`config.mk`:
```
export PLATFORM = ihp-sg13g2
export DESIGN_NAME = cache_port_arbiter
export DESIGN_NICKNAME = d
export VERILOG_FILES = /design/src/rtl/cache_port_arbiter.sv
export SDC_FILE = /design/constraint.sdc
export NUM_CORES = 1
export LEC_CHECK = 0
export ABC_CLOCK_PERIOD_IN_PS = 2200
export BUFFER_PORTS_ARGS = -buffer_cell sg13g2_buf_1
export CORE_MARGIN = 22
export CORE_UTILIZATION = 45
export CTS_CLUSTER_DIAMETER = 200
export CTS_CLUSTER_SIZE = 7
export DETAILED_ROUTE_END_ITERATION = 10
export GPL_ROUTABILITY_DRIVEN = 0
export HOLD_SLACK_MARGIN = 0.02
export PLACE_DENSITY = 0.85
export SYNTH_ARGS = -nofsm -noshare
export SYNTH_HDL_FRONTEND = slang
export SYNTH_SLANG_ARGS = --single-unit
```
`constraint.sdc`:
```
create_clock -name cpu_clk -period 2.2 [get_ports cpu_clk]
set_clock_uncertainty 0.2 [all_clocks]
set_input_delay 0.11 -clock cpu_clk [delete_from_list [all_inputs] [get_ports cpu_clk]]
set_output_delay 0.11 -clock cpu_clk [all_outputs]
set_load 0.05 [all_outputs]
```
`src/rtl/cache_port_arbiter.sv`:
```
// Round-robin arbiter sharing the cache controller's single CPU-side port.
// Latches the winner's request, holds it until the cache completes, then acks it.
module cache_port_arbiter #(
  parameter int NREQ     = 3,
  parameter int TMO_BITS = 16
) (
  input  logic                cpu_clk,
  input  logic                rst,
  input  logic [NREQ-1:0]     q_rd,
  input  logic [NREQ-1:0]     q_wr,
  input  logic [NREQ-1:0]     q_lock,
  input  logic [NREQ*32-1:0]  q_addr,
  input  logic [NREQ*32-1:0]  q_din,
  input  logic [NREQ*4-1:0]   q_ctrl,
  output logic [NREQ-1:0]     q_ack,
  output logic [31:0]         q_dout,
  output logic [31:0]         m_addr,
  output logic [31:0]         m_din,
  output logic [3:0]          m_ctrl,
  output logic                m_rd,
  output logic                m_wr,
  input  logic [31:0]         m_dout,
  input  logic                m_bsy,
  output logic [1:0]          gnt,
  output logic                err_tmo
);

  // state | meaning
  // IDLE  | no owner; arbitrate among pending requesters
  // ACT   | request presented to the cache, waiting for m_bsy low
  // GAP   | one idle cycle on the cache port; locked owner may re-enter ACT
  typedef enum logic [1:0] {IDLE, ACT, GAP} state_t;

  localparam logic [TMO_BITS-1:0] TMO_LAST = {{(TMO_BITS-1){1'b1}}, 1'b0};

  state_t               state, state_nxt;
  logic                 lock;
  logic [TMO_BITS-1:0]  tmo_cnt;
  logic [NREQ-1:0]      pend;
  logic [1:0]           win, cand, load_idx;
  logic                 win_vld, load, cmpl;

  assign pend = q_rd | q_wr;
  assign cmpl = (state == ACT) && !m_bsy && (m_rd || m_wr);

  // Round-robin scan starting just after the last owner.
  always_comb begin
    win     = gnt;
    win_vld = 1'b0;
    cand    = gnt;
    for (int k = 1; k <= NREQ; k++) begin
      cand = 2'((int'(gnt) + k) % NREQ);
      if (!win_vld && pend[cand]) begin
        win     = cand;
        win_vld = 1'b1;
      end
    end
  end

  always_comb begin
    state_nxt = state;
    load      = 1'b0;
    load_idx  = win;
    case (state)
      IDLE: begin
        if (win_vld) begin
          load      = 1'b1;
          state_nxt = ACT;
        end
      end
      ACT: begin
        if (cmpl) state_nxt = GAP;
      end
      GAP: begin
        if (lock && pend[gnt]) begin
          load      = 1'b1;
          load_idx  = gnt;
          state_nxt = ACT;
        end else begin
          state_nxt = IDLE;
        end
      end
      default: state_nxt = IDLE;
    endcase
  end

  always_comb begin
    q_ack = '0;
    if (cmpl) q_ack[gnt] = 1'b1;
  end

  assign q_dout = (cmpl && m_rd) ? m_dout : 32'h0;

  always_ff @(posedge cpu_clk) begin
    if (rst) begin
      state   <= IDLE;
      gnt     <= 2'(NREQ-1);
      m_addr  <= '0;
      m_din   <= '0;
      m_ctrl  <= '0;
      m_rd    <= 1'b0;
      m_wr    <= 1'b0;
      lock    <= 1'b0;
      tmo_cnt <= '0;
      err_tmo <= 1'b0;
    end else begin
      state <= state_nxt;
      if (load) begin
        gnt     <= load_idx;
        m_addr  <= q_addr[32*load_idx +: 32];
        m_din   <= q_din[32*load_idx +: 32];
        m_ctrl  <= q_ctrl[4*load_idx +: 4];
        // Write wins when a requester raises both strobes.
        m_wr    <= q_wr[load_idx];
        m_rd    <= q_rd[load_idx] & ~q_wr[load_idx];
        tmo_cnt <= '0;
      end else if (cmpl) begin
        m_rd <= 1'b0;
        m_wr <= 1'b0;
        lock <= q_lock[gnt];
      end else if (state == ACT && m_bsy) begin
        if (tmo_cnt != '1) tmo_cnt <= tmo_cnt + 1'b1;
        if (tmo_cnt == TMO_LAST) err_tmo <= 1'b1;
      end
    end
  end

endmodule

```
### After elaboration in Yosys (flattened, before gate mapping)

Cells that the tools add are included.

| word-level totals | value |
|---|---|
| output and inout bits | 108 |
| register bits after elaboration | 92 |
| input port bits | 248 |
| logic and storage cells | 92 |

| operators by class | value |
|---|---|
| $lt $le $gt $ge | 6 |
| $add $sub $neg | 4 |
| reductions and logical operators | 19 |
| div/mod/pow operators | 3 |
| bitwise logic cells | 5 |
| equal/unequal tests | 6 |
| shift operators | 3 |
| multiplexer cells | 36 |

Operator list:

| cell | number |
|---|---|
| 96-bit by 8-bit indexed part select with 32-bit output | 2 |
| 32-bit by 3-bit modulo with 32-bit output (second input constant) | 3 |
| 32-bit 2-to-1 mux | 1 |
| 1-bit 2-to-1 mux | 17 |
| 16-bit by 1-bit adder with 16-bit output (second input constant) | 1 |
| 16-bit == test (second input constant) | 1 |
| 16-bit inequality test (second input constant) | 1 |
| 2-bit by 3-bit < comparator with 1-bit output (second input constant) | 5 |
| 1-bit binary-select mux with 2-bit select | 7 |
| 2-bit 2-to-1 mux | 7 |
| 12-bit by 5-bit indexed part select with 4-bit output | 1 |
| 1-bit logical AND | 8 |
| 2-bit by 2-bit adder with 3-bit output (second input constant) | 2 |
| 2-bit one-hot mux with 3 select lines | 1 |
| 2-bit inequality test (second input constant) | 2 |
| 2-bit AND reduction | 2 |
| 4-bit AND reduction | 1 |
| 2-bit by 1-bit adder with 3-bit output (second input constant) | 1 |
| 1-bit zero test | 3 |
| 3-bit 2-to-1 mux | 1 |
| 1-bit inverter | 3 |
| 3-bit bitwise OR | 1 |
| 3-bit AND reduction | 1 |
| 1-bit demux with 2-bit select | 1 |
| 9 further kinds | 9 |

### Logic depth before layout (Yosys ltp)

Gate-level depths: netlist of run 1.

| logic depth | value |
|---|---|
| depth after elaboration | 18 |
| mapped depth | 11 |
| gate-level depth less buffers | 6 |

### Worst setup path after synthesis of run 1

Ideal clock, no wire load.

| timing path | value |
|---|---|
| path kind | reg2reg |
| from | reg gnt[0] |
| to | reg m_ctrl[0] |
| data arrival time | 1.385 ns |
| clock period less this slack | 1.712 ns |
| required time | 1.873 ns |
| setup time | 0.127 ns |
| slack | 0.488 ns |
| cell stages (with the launch flop) | 12 |
| buffers on the path | 5 |
| cells stage by stage | dfrbpq_1 buf_8 nor2b_2 a21oi_1 a221oi_1 buf_2 nor2b_2 buf_8 nand2b_2 buf_4 buf_8 o21ai_1 |

| on the way | value |
|---|---|
| word-level cells in the longest chain between the ends | 14 |
| elaborated cells between the ends (all ways) | 31 |
| those cells by class | add/sub: 3; div: 3; shift: 1; mux: 19; reduce/logical: 5 |

Ends and longest elaborated chain:

| element | line | source |
|---|---|---|
| start, declared | 24 | `output logic [1:0] gnt,` |
| start signal, assigned | 97 | `gnt <= 2'(NREQ-1);` |
| start signal, assigned | 109 | `gnt <= load_idx;` |
| 2-bit by 1-bit adder with 3-bit output | 52 | `cand = 2'((int'(gnt) + k) % NREQ);` |
| 32-bit by 3-bit modulo with 32-bit output | 52 |  |
| 1-bit binary-select mux with 2-bit select | 53 | `if (!win_vld && pend[cand]) begin` |
| 1-bit 2-to-1 mux (not written as such) | 53 |  |
| 1-bit 2-to-1 mux | 53 |  |
| 1-bit zero test | 53 |  |
| 1-bit logical AND | 53 |  |
| 1-bit 2-to-1 mux | 53 |  |
| 1-bit zero test | 53 |  |
| 1-bit logical AND | 53 |  |
| 2-bit 2-to-1 mux | 53 |  |
| 2-bit 2-to-1 mux | 75 | `if (lock && pend[gnt]) begin` |
| 2-bit 2-to-1 mux | 64 | `case (state)` |
| 12-bit by 5-bit indexed part select with 4-bit output | 112 | `m_ctrl <= q_ctrl[4*load_idx +: 4];` |
| end signal, assigned | 112 |  |
| end, declared | 19 | `output logic [3:0] m_ctrl,` |

Parallel ways exist; a longest one is shown, timed or not. The select of a mux whose other input is x is not followed.
A chain may end at the register's enable or synchronous reset.

### Worst setup path after layout of run 1

| timing path | value |
|---|---|
| from | reg state[1] |
| to | reg m_addr[0] |

| on the way | value |
|---|---|
| word-level cells in the longest chain between the ends | 3 |
| elaborated cells between the ends (all ways) | 5 |
| those cells by class | eq/ne: 1; shift: 1; mux: 2; reduce/logical: 1 |

Ends and longest elaborated chain:

| element | line | source |
|---|---|---|
| start, declared | 36 | `state_t state, state_nxt;` |
| start signal, assigned | 107 | `state <= state_nxt;` |
| 2-bit == test | 64 |  |
| 2-bit 2-to-1 mux | 64 |  |
| 96-bit by 8-bit indexed part select with 32-bit output | 110 | `m_addr <= q_addr[32*load_idx +: 32];` |
| end signal, assigned | 110 |  |
| end, declared | 17 | `output logic [31:0] m_addr,` |

Parallel ways exist; a longest one is shown, timed or not.

==> results.py, run 1 <==
metrics = {
    "pwr": {
        "ir_drop_mv": 7.940,
        "p_int_uw": 4313,
        "p_leak_uw": 0.4868,
        "switching_power_uw": 1671,
        "netSwitchingFraction_pct": 27.92,
        "p_per_area_nw_per_um2": 322.9,
        "p_comb_share_pct": 28.8,
        "finalPower_uw": 5985,
        "p_seq_share_pct": 44.1,
        "pwr-share-clk_pct": 27.2,
    },
    "sta": {
        "hold_viol_final": 0,
        "layout_min_cycle_time_ns": 2.141,
        "drv_fanout": 1,
        "worst-slew-pin-transition_ns": 0.3006,
        "maxSlewHeadroom_pct": 88.01,
        "fin_crit_sh_pct": 97.31,
        "drv_slew": 0,
        "finalSetupTns_ns": 0,
        "timing.final.ws_setup_ns": 0.05923,
        "fmax_mhz": 467.1,
        "finalSetupViolations": 0,
    },
    "synthesis": {
        "yosysWarnings": 1,
        "syn_area_per_cell_um2": 14.66,
        "synth-seq-area-share_pct": 42.42,
        "ys_types": 35,
        "syn_area_um2": 10630,
        "yosysTopAreaCellShare_pct": 42.42,
        "synth_area_leader_cell": "dfrbpq_1",
        "synth_cells": 725,
        "synth.ff_latch_count": 92,
        "yosys-top-cells-area": "dfrbpq_1 42%, o21ai_1 9.9%, and2_1 9.1%",
    },
    "setup_path": {
        "required_ns": 2.17,
        "path_class": "flip-flop to flip-flop",
        "crit_path_max_fanout": 7,
        "cp-start-kind": "flip-flop",
        "r2r_start": "state[1]",
        "crit_path_start": "state[1]",
        "arrival_ns": 2.11,
        "worstSetupEndpointType": "flip-flop",
    },
    "flow_run": {
        "drv_cap": 0,
    },
    "floorplan": {
        "fp-row-count": 40,
        "coreArea_um2": 23150,
        "io_pins": 356,
        "die_y_um": 197.7,
        "tap_cells": 0,
        "initial_core_util_pct": 45.89,
        "die-width_um": 197.7,
        "dieArea_um2": 39070,
    },
    "global_route": {
        "grt_pass1_wl_um": 66830,
        "grt_antenna_before_repair": 1,
        "grt_max_degree": 17,
        "overflow": 0,
        "grt_usage_pct": 15.78,
        "grt_pass1_vias": 8417,
    },
    "final_layout": {
        "syn_to_final_growth_pct": 74.45,
        "drive_gt1_share_pct": 6.373,
        "nets": 1674,
        "layout_common_cells": "409 x buf_1, 199 x dlygate4sd3_1, 116 x o21ai_1",
        "layoutNonFillerInstCount": 1429,
        "layout_commonest_cell": "buf_1",
    },
    "detailed_routing": {
        "drc": 0,
        "vias": 8956,
        "postRouteAntennaNets": 0,
        "drtIter0Drc": 1014,
        "routed_wl_um": 47720,
        "vias_per_cell": 6.267,
        "firstDrtPassIters": 5,
        "routedWlPerCell_um": 33.40,
    },
    "clock_tree": {
        "cts_max_path_buffers": 2,
        "numCtsBuffers": 17,
        "htree_levels": 4,
        "clockRootBuffer": "buf_8",
        "cts_tree": "done",
        "clkSinkCount": 92,
        "clk_latency_ns": 0.30,
        "clk_pin_slew_worst_paths_ns": 0.03,
    },
    "place": {
        "place_inst": 1197,
        "io_buffers": 355,
        "place_worst_setup_slack_ns": 0.2830,
        "dpl.hpwl_um": 28550,
    },
    "hold_path": {
        "min_from": "q_wr[1]",
        "worstHoldPathType": "primary input to flip-flop",
    },
    "status": {
        "violations": "max-fanout violations",
        "status": "finished with violations",
    },
}
state kept, by name, indices dropped and copies added, names as in the netlist:
signal,cells
gnt,2
err_tmo,1
m_din,32
m_rd,1
m_ctrl,4
lock,1
m_addr,32
tmo_cnt,16
m_wr,1
state,2
cells in the mapped netlist, drive strengths merged:
cell	instances
tiehi	1
nand3	7
xor2	11
and3	2
a21oi	61
nand2	51
or3	1
mux2	2
nand4	3
dfrbpq	92
or2	5
o21ai	116
nor3	5
nor2	32
and4	3
and2	106
nand3b	1
nand2b	5
inv	33
a21o	2
a221oi	48
nor4	3
xnor2	2
nor2b	33
buf	73
a22oi	27
critical path, cell delays in order, from the launching register on:
cell and delay (ns):
dfrbpq_1 0.21, nand3b_1 0.14, buf_1 0.11, and2_1 0.08
a22oi_1 0.15, buf_2 0.14, buf_1 0.17, buf_4 0.18
a221oi_1 0.09, o21ai_1 0.14, dlygate4sd3_1 0.42
per-stage QoR:
stage	cell area (um2)	utilization [%]	hold WS [ns]
after floorplan	11290	-	0.05122
after global placement	14320	61.84	0.07008
after detailed placement	14320	61.84	0.07454
after CTS	18340	79.21	0.04575
after global routing	18540	80.06	0.06211
final	18540	80.06	0.06403
path summary, 6_finish.rpt:
kind / to / depth (start not counted) / slack [ns]
setup / recovery: m_addr[0] / 10 / 0.06
hold / removal: m_wr / 5 / 0.06
setup reg to reg: m_addr[0] / 10 / 0.06
hold reg to reg: m_addr[27] / 2 / 0.08
cells by family (layout without fill, tap and decap cells):
kind of cell | count (synthesis) | after routing | synth area share (%)
simple gates | 257 | 257 | 21.35
compound gates | 254 | 254 | 24.72
buf+inv | 106 | 718 | 9.325
flops | 92 | 92 | 42.42
xor+xnor | 13 | 13 | 1.776
mux | 2 | 2 | 0.3416
other cells | 1 | 93 | 0.06831
layer usage:
metal	vias to the layer above	part of all wire [%]	GRT usage (%)	wire length, um
Metal1	3919	-	-	-
Metal2	4146	46	39.44	22060
Metal3	863	38	20.74	17960
Metal4	28	16	5.810	7631
Metal5	-	0.14	0	66
repair_timing:
action / 4_1_cts / 5_1_grt
resized for setup: 0 / 30
hold endpoints to repair: 76 / 0
setup buffers: 0 / 11
endpoints found under the setup margin: 0 / 31
hold buffers: 199 / 0
power groups by stage:
stage / combinational [uW] / sequential [uW] / clock [uW]
6_report: 1720 / 2640 / 1630
2_1_floorplan: 573 / 2970 / 0
3_3_place_gp: 1260 / 2630 / 0
3_5_place_dp: 1280 / 2640 / 0
4_1_cts: 1570 / 2620 / 1630
5_1_grt: 1820 / 2650 / 1720
layout make-up:
cell class / instances / area [um2]
fill: 850 / 4616
tie: 92 / 667.7
clock buffer: 17 / 749.3
multi-input combinational: 526 / 5146
clock inverter: 4 / 21.77
antenna: 1 / 5.443
sequential: 92 / 4511
inverter: 33 / 179.6
timing repair buffer: 664 / 7256
No activity file was read; power rests on OpenSTA's default activity.
==> inputs of run 2 (changes only) <==
Settings changed: CORE_ASPECT_RATIO set to 0.75.
==> run 2 against run 1 <==
Effect of this change:
- the flow still finishes with violations (max-fanout violations)
- first-iteration DRC count is 15% lower
- die area is 0.36% higher
- worst setup slack better by 0.023 ns
- critical endpoint is now m_wr
- critical path type is now primary input to flip-flop
- global-route usage is 0.12 points higher
- power is 1.4% lower
- sequential share of layout area is 0.11 points lower
- clock power hardly changed
- non-clock buffer count is 7 higher
==> results.py, run 2 (synthesized netlist as in run 1, its figures left out) <==
metrics = {
    "global_route": {
        "overflow": 0,
        "grt_pass1_wl_um": 68050,
        "grt_max_degree": 17,
        "grt_usage_pct": 15.90,
        "grt_antenna_before_repair": 0,
        "grt_pass1_vias": 8549,
    },
    "floorplan": {
        "io_pins": 356,
        "tap_cells": 0,
        "initial_core_util_pct": 45.34,
        "die-width_um": 221.4,
        "dieArea_um2": 39210,
        "die_y_um": 177.1,
        "coreArea_um2": 23430,
        "fp-row-count": 35,
    },
    "detailed_routing": {
        "vias_per_cell": 6.176,
        "wl_metal2_um": 21650,
        "wl_metal4_um": 7750,
        "drtIter0Drc": 866,
        "drc": 0,
        "firstDrtPassIters": 5,
        "postRouteAntennaNets": 0,
        "metal3_length_um": 18860,
        "routedWlPerCell_um": 33.80,
        "vias": 8862,
        "routed_wl_um": 48500,
    },
    "sta": {
        "maxSlewHeadroom_pct": 84.41,
        "drv_fanout": 1,
        "worst-slew-pin-transition_ns": 0.3908,
        "layout_min_cycle_time_ns": 2.118,
        "finalSetupTns_ns": 0,
        "drv_slew": 0,
        "rsz0062_at_grt": "false",
        "finalSetupViolations": 0,
        "fin_crit_sh_pct": 96.28,
        "whs_ns": 0.06796,
        "hold_viol_final": 0,
        "fmax_mhz": 472.1,
    },
    "setup_path": {
        "crit_path_max_fanout": 5,
        "r2r_cells": 10,
        "r2r_start": "state[1]",
        "r2r_slack_ns": 0.12,
        "required_ns": 2.17,
        "path_class": "primary input to flip-flop",
        "worstSetupEndpointType": "flip-flop",
        "cp-start-kind": "primary input",
        "arrival_ns": 2.09,
        "timing.rr.end": "m_din[11]",
    },
    "place": {
        "place_area_um2": 14310,
        "place_inst": 1194,
        "dpl.hpwl_um": 29020,
        "io_buffers": 355,
    },
    "hold_path": {
        "min_from": "rst",
        "whs_endpoint": "state[0]",
        "worst_hold_path.num_cells": 3,
        "worstHoldPathType": "primary input to flip-flop",
    },
    "pwr": {
        "p_int_uw": 4251,
        "pwr-share-clk_pct": 27.3,
        "p_seq_share_pct": 44.8,
        "netSwitchingFraction_pct": 27.92,
        "p_leak_uw": 0.5044,
        "ir_drop_mv": 3.290,
        "p_comb_share_pct": 27.9,
        "switching_power_uw": 1647,
        "p_per_area_nw_per_um2": 317.1,
    },
    "clock_tree": {
        "clockRootBuffer": "buf_8",
        "clk_latency_ns": 0.29,
        "cts_tree": "done",
        "clkSinkCount": 92,
        "clk_pin_slew_worst_paths_ns": 0.03,
        "cts_max_path_buffers": 2,
        "htree_levels": 4,
        "numCtsBuffers": 17,
    },
    "final_layout": {
        "utilization_pct": 79.39,
        "fillers": 846,
        "antenna_cells": 0,
        "multi_input_area_um2": 5124,
        "nets": 1681,
        "syn_to_final_growth_pct": 75.08,
        "seq_area_um2": 4507,
        "finalInstanceArea_um2": 18600,
        "layoutNonFillerInstCount": 1435,
        "layout_common_cells": "412 x buf_1, 210 x dlygate4sd3_1, 116 x o21ai_1",
        "layout_commonest_cell": "buf_1",
        "drive_gt1_share_pct": 5.296,
        "largestRegisters": "m_addr (32), m_din (32), tmo_cnt (16)",
    },
    "flow_run": {
        "drv_cap": 0,
    },
    "status": {
        "violations": "max-fanout violations",
        "status": "finished with violations",
    },
}
[run 2: layer usage]
metal	global-route usage, %	vias up	part of all wire, %
Metal5	0.09828	-	0.50
Metal4	6.064	36	16
Metal3	21.60	912	39
Metal2	38.56	3994	45
Metal1	-	3920	-
[run 2: worst max path at each step]
stage                        start          to  slack (ns)  depth (start not counted)
final                      q_wr[2]        m_wr        0.08                         14
after global routing        gnt[0]  m_addr[22]        0.01                          9
after CTS                 state[0]   m_ctrl[2]        0.02                          8
after detailed placement  state[0]  m_addr[13]        0.08                          8
after global placement    state[1]    m_din[6]        0.19                          7
after floorplan             gnt[0]   m_ctrl[0]        0.49                         11
[run 2: layout make-up]
type	instances	share of cell area [%]
timing repair buffer	671	39.53
multi-input combinational	526	27.54
sequential	92	24.23
clock buffer	17	4.028
tie	92	3.589
inverter	33	0.9656
clock inverter	4	0.1170
[run 2: power groups by stage]
stage	Sequential [uW]	Clock, uW	Combinational [uW]
global placement	2640	0	1260
finish	2640	1610	1640
detailed placement	2650	0	1280
global route	2650	1680	1730
CTS	2630	1620	1530
floorplan	2970	0	573
[run 2: repair_timing]
| item | CTS | global route |
|---|---|---|
| hold buffers | 210 | 0 |
| setup endpoints to repair | 0 | 29 |
| hold endpoints to repair | 75 | 0 |
| setup buffers | 0 | 11 |
| gates resized for setup | 0 | 3 |
[run 2: worst max-delay path, cell delays in order]
cell and delay, ns:
dlygate4sd3_1 0.44, nor4_2 0.11, buf_2 0.13, buf_1 0.08, buf_1 0.06, buf_1 0.06, buf_1 0.06, buf_1 0.06
buf_1 0.07, nor2_1 0.04, mux2_1 0.13, or3_1 0.17, a221oi_1 0.16, dlygate4sd3_1 0.41
[run 2: through the flow]
| step | setup WS, ns | power, uW |
|---|---|---|
| 3_5_place_dp | 0.08079 | 3921 |
| 3_3_place_gp | 0.1920 | 3894 |
| 5_1_grt | 0.01473 | 6066 |
| 4_1_cts | 0.01952 | 5777 |
| 2_1_floorplan | 0.4882 | 3539 |
| 6_report | 0.08177 | 5899 |
==> inputs of run 3 (changes only) <==
Settings changed: ABC_AREA set to 0, BUFFER_PORTS_ARGS -buffer_cell sg13g2_buf_1 to unset, CELL_PAD_IN_SITES_DETAIL_PLACEMENT set to 0, CELL_PAD_IN_SITES_GLOBAL_PLACEMENT set to 1, DONT_BUFFER_PORTS set to 1, PLACE_DENSITY 0.85 to 0.86.
==> run 3 against run 2 <==
Effect of this change:
- combinational power shrank 37%
- flip-flop and latch count unchanged
- design area is 16% lower
- highest routed layer is now Metal4
- sequential power up 14%
- critical path type is now flip-flop to flip-flop
- largest power group unchanged
- the run still ends with max-fanout violations unresolved
- global-route usage fell by 4.0 points
- final cell count down 25%
- worst hold slack got worse by 0.032 ns
- power is 4.3% lower
- clock-buffer cell count stayed put
- clock power is essentially flat
- die area unchanged
==> results.py, run 3 (synthesized netlist as in run 1, its figures left out) <==
metrics = {
    "status": {
        "status": "finished with violations",
        "violations": "max-fanout violations",
    },
    "global_route": {
        "overflow": 0,
        "grt_pass1_vias": 6372,
        "grt_pass1_wl_um": 51130,
        "grt_max_degree": 37,
        "grt_usage_pct": 11.86,
        "grt_antenna_before_repair": 0,
    },
    "final_layout": {
        "layout_commonest_cell": "dlygate4sd3_1",
        "nets": 1325,
        "layoutNonFillerInstCount": 1079,
        "layout_common_cells": "213 x dlygate4sd3_1, 116 x o21ai_1, 105 x and2_1",
        "drive_gt1_share_pct": 3.892,
        "syn_to_final_growth_pct": 46.38,
        "antenna_cells": 0,
        "largestRegisters": "m_addr (32), m_din (32), tmo_cnt (16)",
    },
    "setup_path": {
        "crit_slowest_cell": "dfrbpq_1",
        "critPathBufInv": 4,
        "arrival_ns": 2.04,
        "crit_path_max_fanout": 8,
        "required_ns": 2.15,
        "path_class": "flip-flop to flip-flop",
        "worstSetupEndpointType": "flip-flop",
        "path_cells": "buf_2 > nand2b_1 > nor3_1 > nor2_1 > buf_1 > buf_2 > buf_1 > and2_1 > a221oi_1 > o21ai_1",
        "slowest_delay_ns": 0.25,
        "crit_family": "buffers and inverters",
        "cp-start-kind": "flip-flop",
    },
    "pwr": {
        "p_leak_uw": 0.6461,
        "p_comb_share_pct": 18.2,
        "p_int_uw": 4117,
        "pwr-share-clk_pct": 28.6,
        "ir_drop_mv": 6.079,
        "netSwitchingFraction_pct": 27.10,
        "p_per_area_nw_per_um2": 363.2,
        "switching_power_uw": 1531,
        "p_seq_share_pct": 53.2,
    },
    "detailed_routing": {
        "wl_metal4_um": 3721,
        "routed_wl_um": 38800,
        "drc": 0,
        "vias_per_cell": 6.483,
        "vias": 6995,
        "metal3_length_um": 16330,
        "drtIter0Drc": 504,
        "firstDrtPassIters": 4,
        "routedWlPerCell_um": 35.96,
        "postRouteAntennaNets": 0,
        "wl_metal2_um": 18750,
    },
    "place": {
        "dpl.hpwl_um": 26010,
        "io_buffers": 0,
        "place_inst": 836,
        "place_worst_setup_slack_ns": 0.1322,
    },
    "sta": {
        "drv_fanout": 1,
        "layout_min_cycle_time_ns": 2.088,
        "maxSlewHeadroom_pct": 78.67,
        "worst-slew-pin-transition_ns": 0.5348,
        "timing.final.ws_setup_ns": 0.1121,
        "hold_viol_final": 0,
        "finalSetupViolations": 0,
        "whs_ns": 0.03582,
        "fin_crit_sh_pct": 94.91,
        "drv_slew": 0,
        "fmax_mhz": 478.9,
    },
    "flow_run": {
        "drv_cap": 0,
    },
    "clock_tree": {
        "clk_latency_ns": 0.30,
        "clkSinkCount": 92,
        "numCtsBuffers": 17,
        "htree_levels": 4,
        "clockRootBuffer": "buf_8",
        "cts_tree": "done",
        "cts_max_path_buffers": 2,
        "clk_pin_slew_worst_paths_ns": 0.03,
    },
    "floorplan": {
        "coreArea_um2": 23430,
        "die_y_um": 177.1,
        "die-width_um": 221.4,
        "initial_core_util_pct": 45.34,
        "tap_cells": 0,
        "io_pins": 356,
        "fp-row-count": 35,
        "dieArea_um2": 39210,
    },
    "hold_path": {
        "worstHoldPathType": "primary input to flip-flop",
    },
}
[run 3: worst reg2reg max path: stages, from the launching register on]
cell,delay [ns]
dfrbpq_1,0.25
buf_2,0.22
nand2b_1,0.13
nor3_1,0.05
nor2_1,0.09
buf_1,0.20
buf_2,0.19
buf_1,0.18
and2_1,0.16
a221oi_1,0.13
o21ai_1,0.15
[run 3: worst paths after layout]
| path | slack (ns) | endpoint | cells after the start | start |
|---|---|---|---|---|
| max reg2reg | 0.11 | m_addr[0] | 10 | gnt[0] |
| min reg2reg | 0.09 | tmo_cnt[15] | 2 | tmo_cnt[15] |
| max | 0.11 | m_addr[0] | 10 | gnt[0] |
| min | 0.04 | m_rd | 4 | q_wr[0] |
[run 3: power by group through the flow]
stage	Sequential (uW)	Clock [uW]	Combinational, uW
3_3_place_gp	3020	0	673
2_1_floorplan	2970	0	573
3_5_place_dp	3030	0	693
6_report	3010	1620	1030
5_1_grt	3030	1700	1110
4_1_cts	3010	1650	912
[run 3: cell type report]
class | count | area [um2]
clock buffer | 17 | 749.3
multi-input combinational | 526 | 5131
inverter | 33 | 179.6
tie | 92 | 667.7
sequential | 92 | 4507
fill | 1048 | 7880
timing repair buffer | 315 | 4297
clock inverter | 4 | 21.77
[run 3: repair_timing]
| action | 4_1_cts | 5_1_grt |
|---|---|---|
| resized for setup | 0 | 8 |
| setup buffers | 0 | 3 |
| endpoints found under the setup margin | 0 | 42 |
| hold endpoints to repair | 92 | 41 |
| hold buffers | 172 | 41 |
[run 3: layer usage]
metal | vias up | GRT usage (%) | share of wire [%]
Metal4 | 0 | 1.005 | 9.6
Metal1 | 3214 | - | -
Metal3 | 497 | 18.23 | 42
Metal5 | - | 0 | 0
Metal2 | 3284 | 29.65 | 48
[run 3: per-stage QoR]
stage	instance area (um2)	total power [uW]	util, %	setup TNS (ns)
3_3_place_gp	11210	3698	47.82	0
6_report	15550	5648	66.37	0
2_1_floorplan	11290	3539	-	0
5_1_grt	15550	5835	66.37	-0.02895
4_1_cts	14790	5570	63.13	0
3_5_place_dp	11210	3722	47.85	0
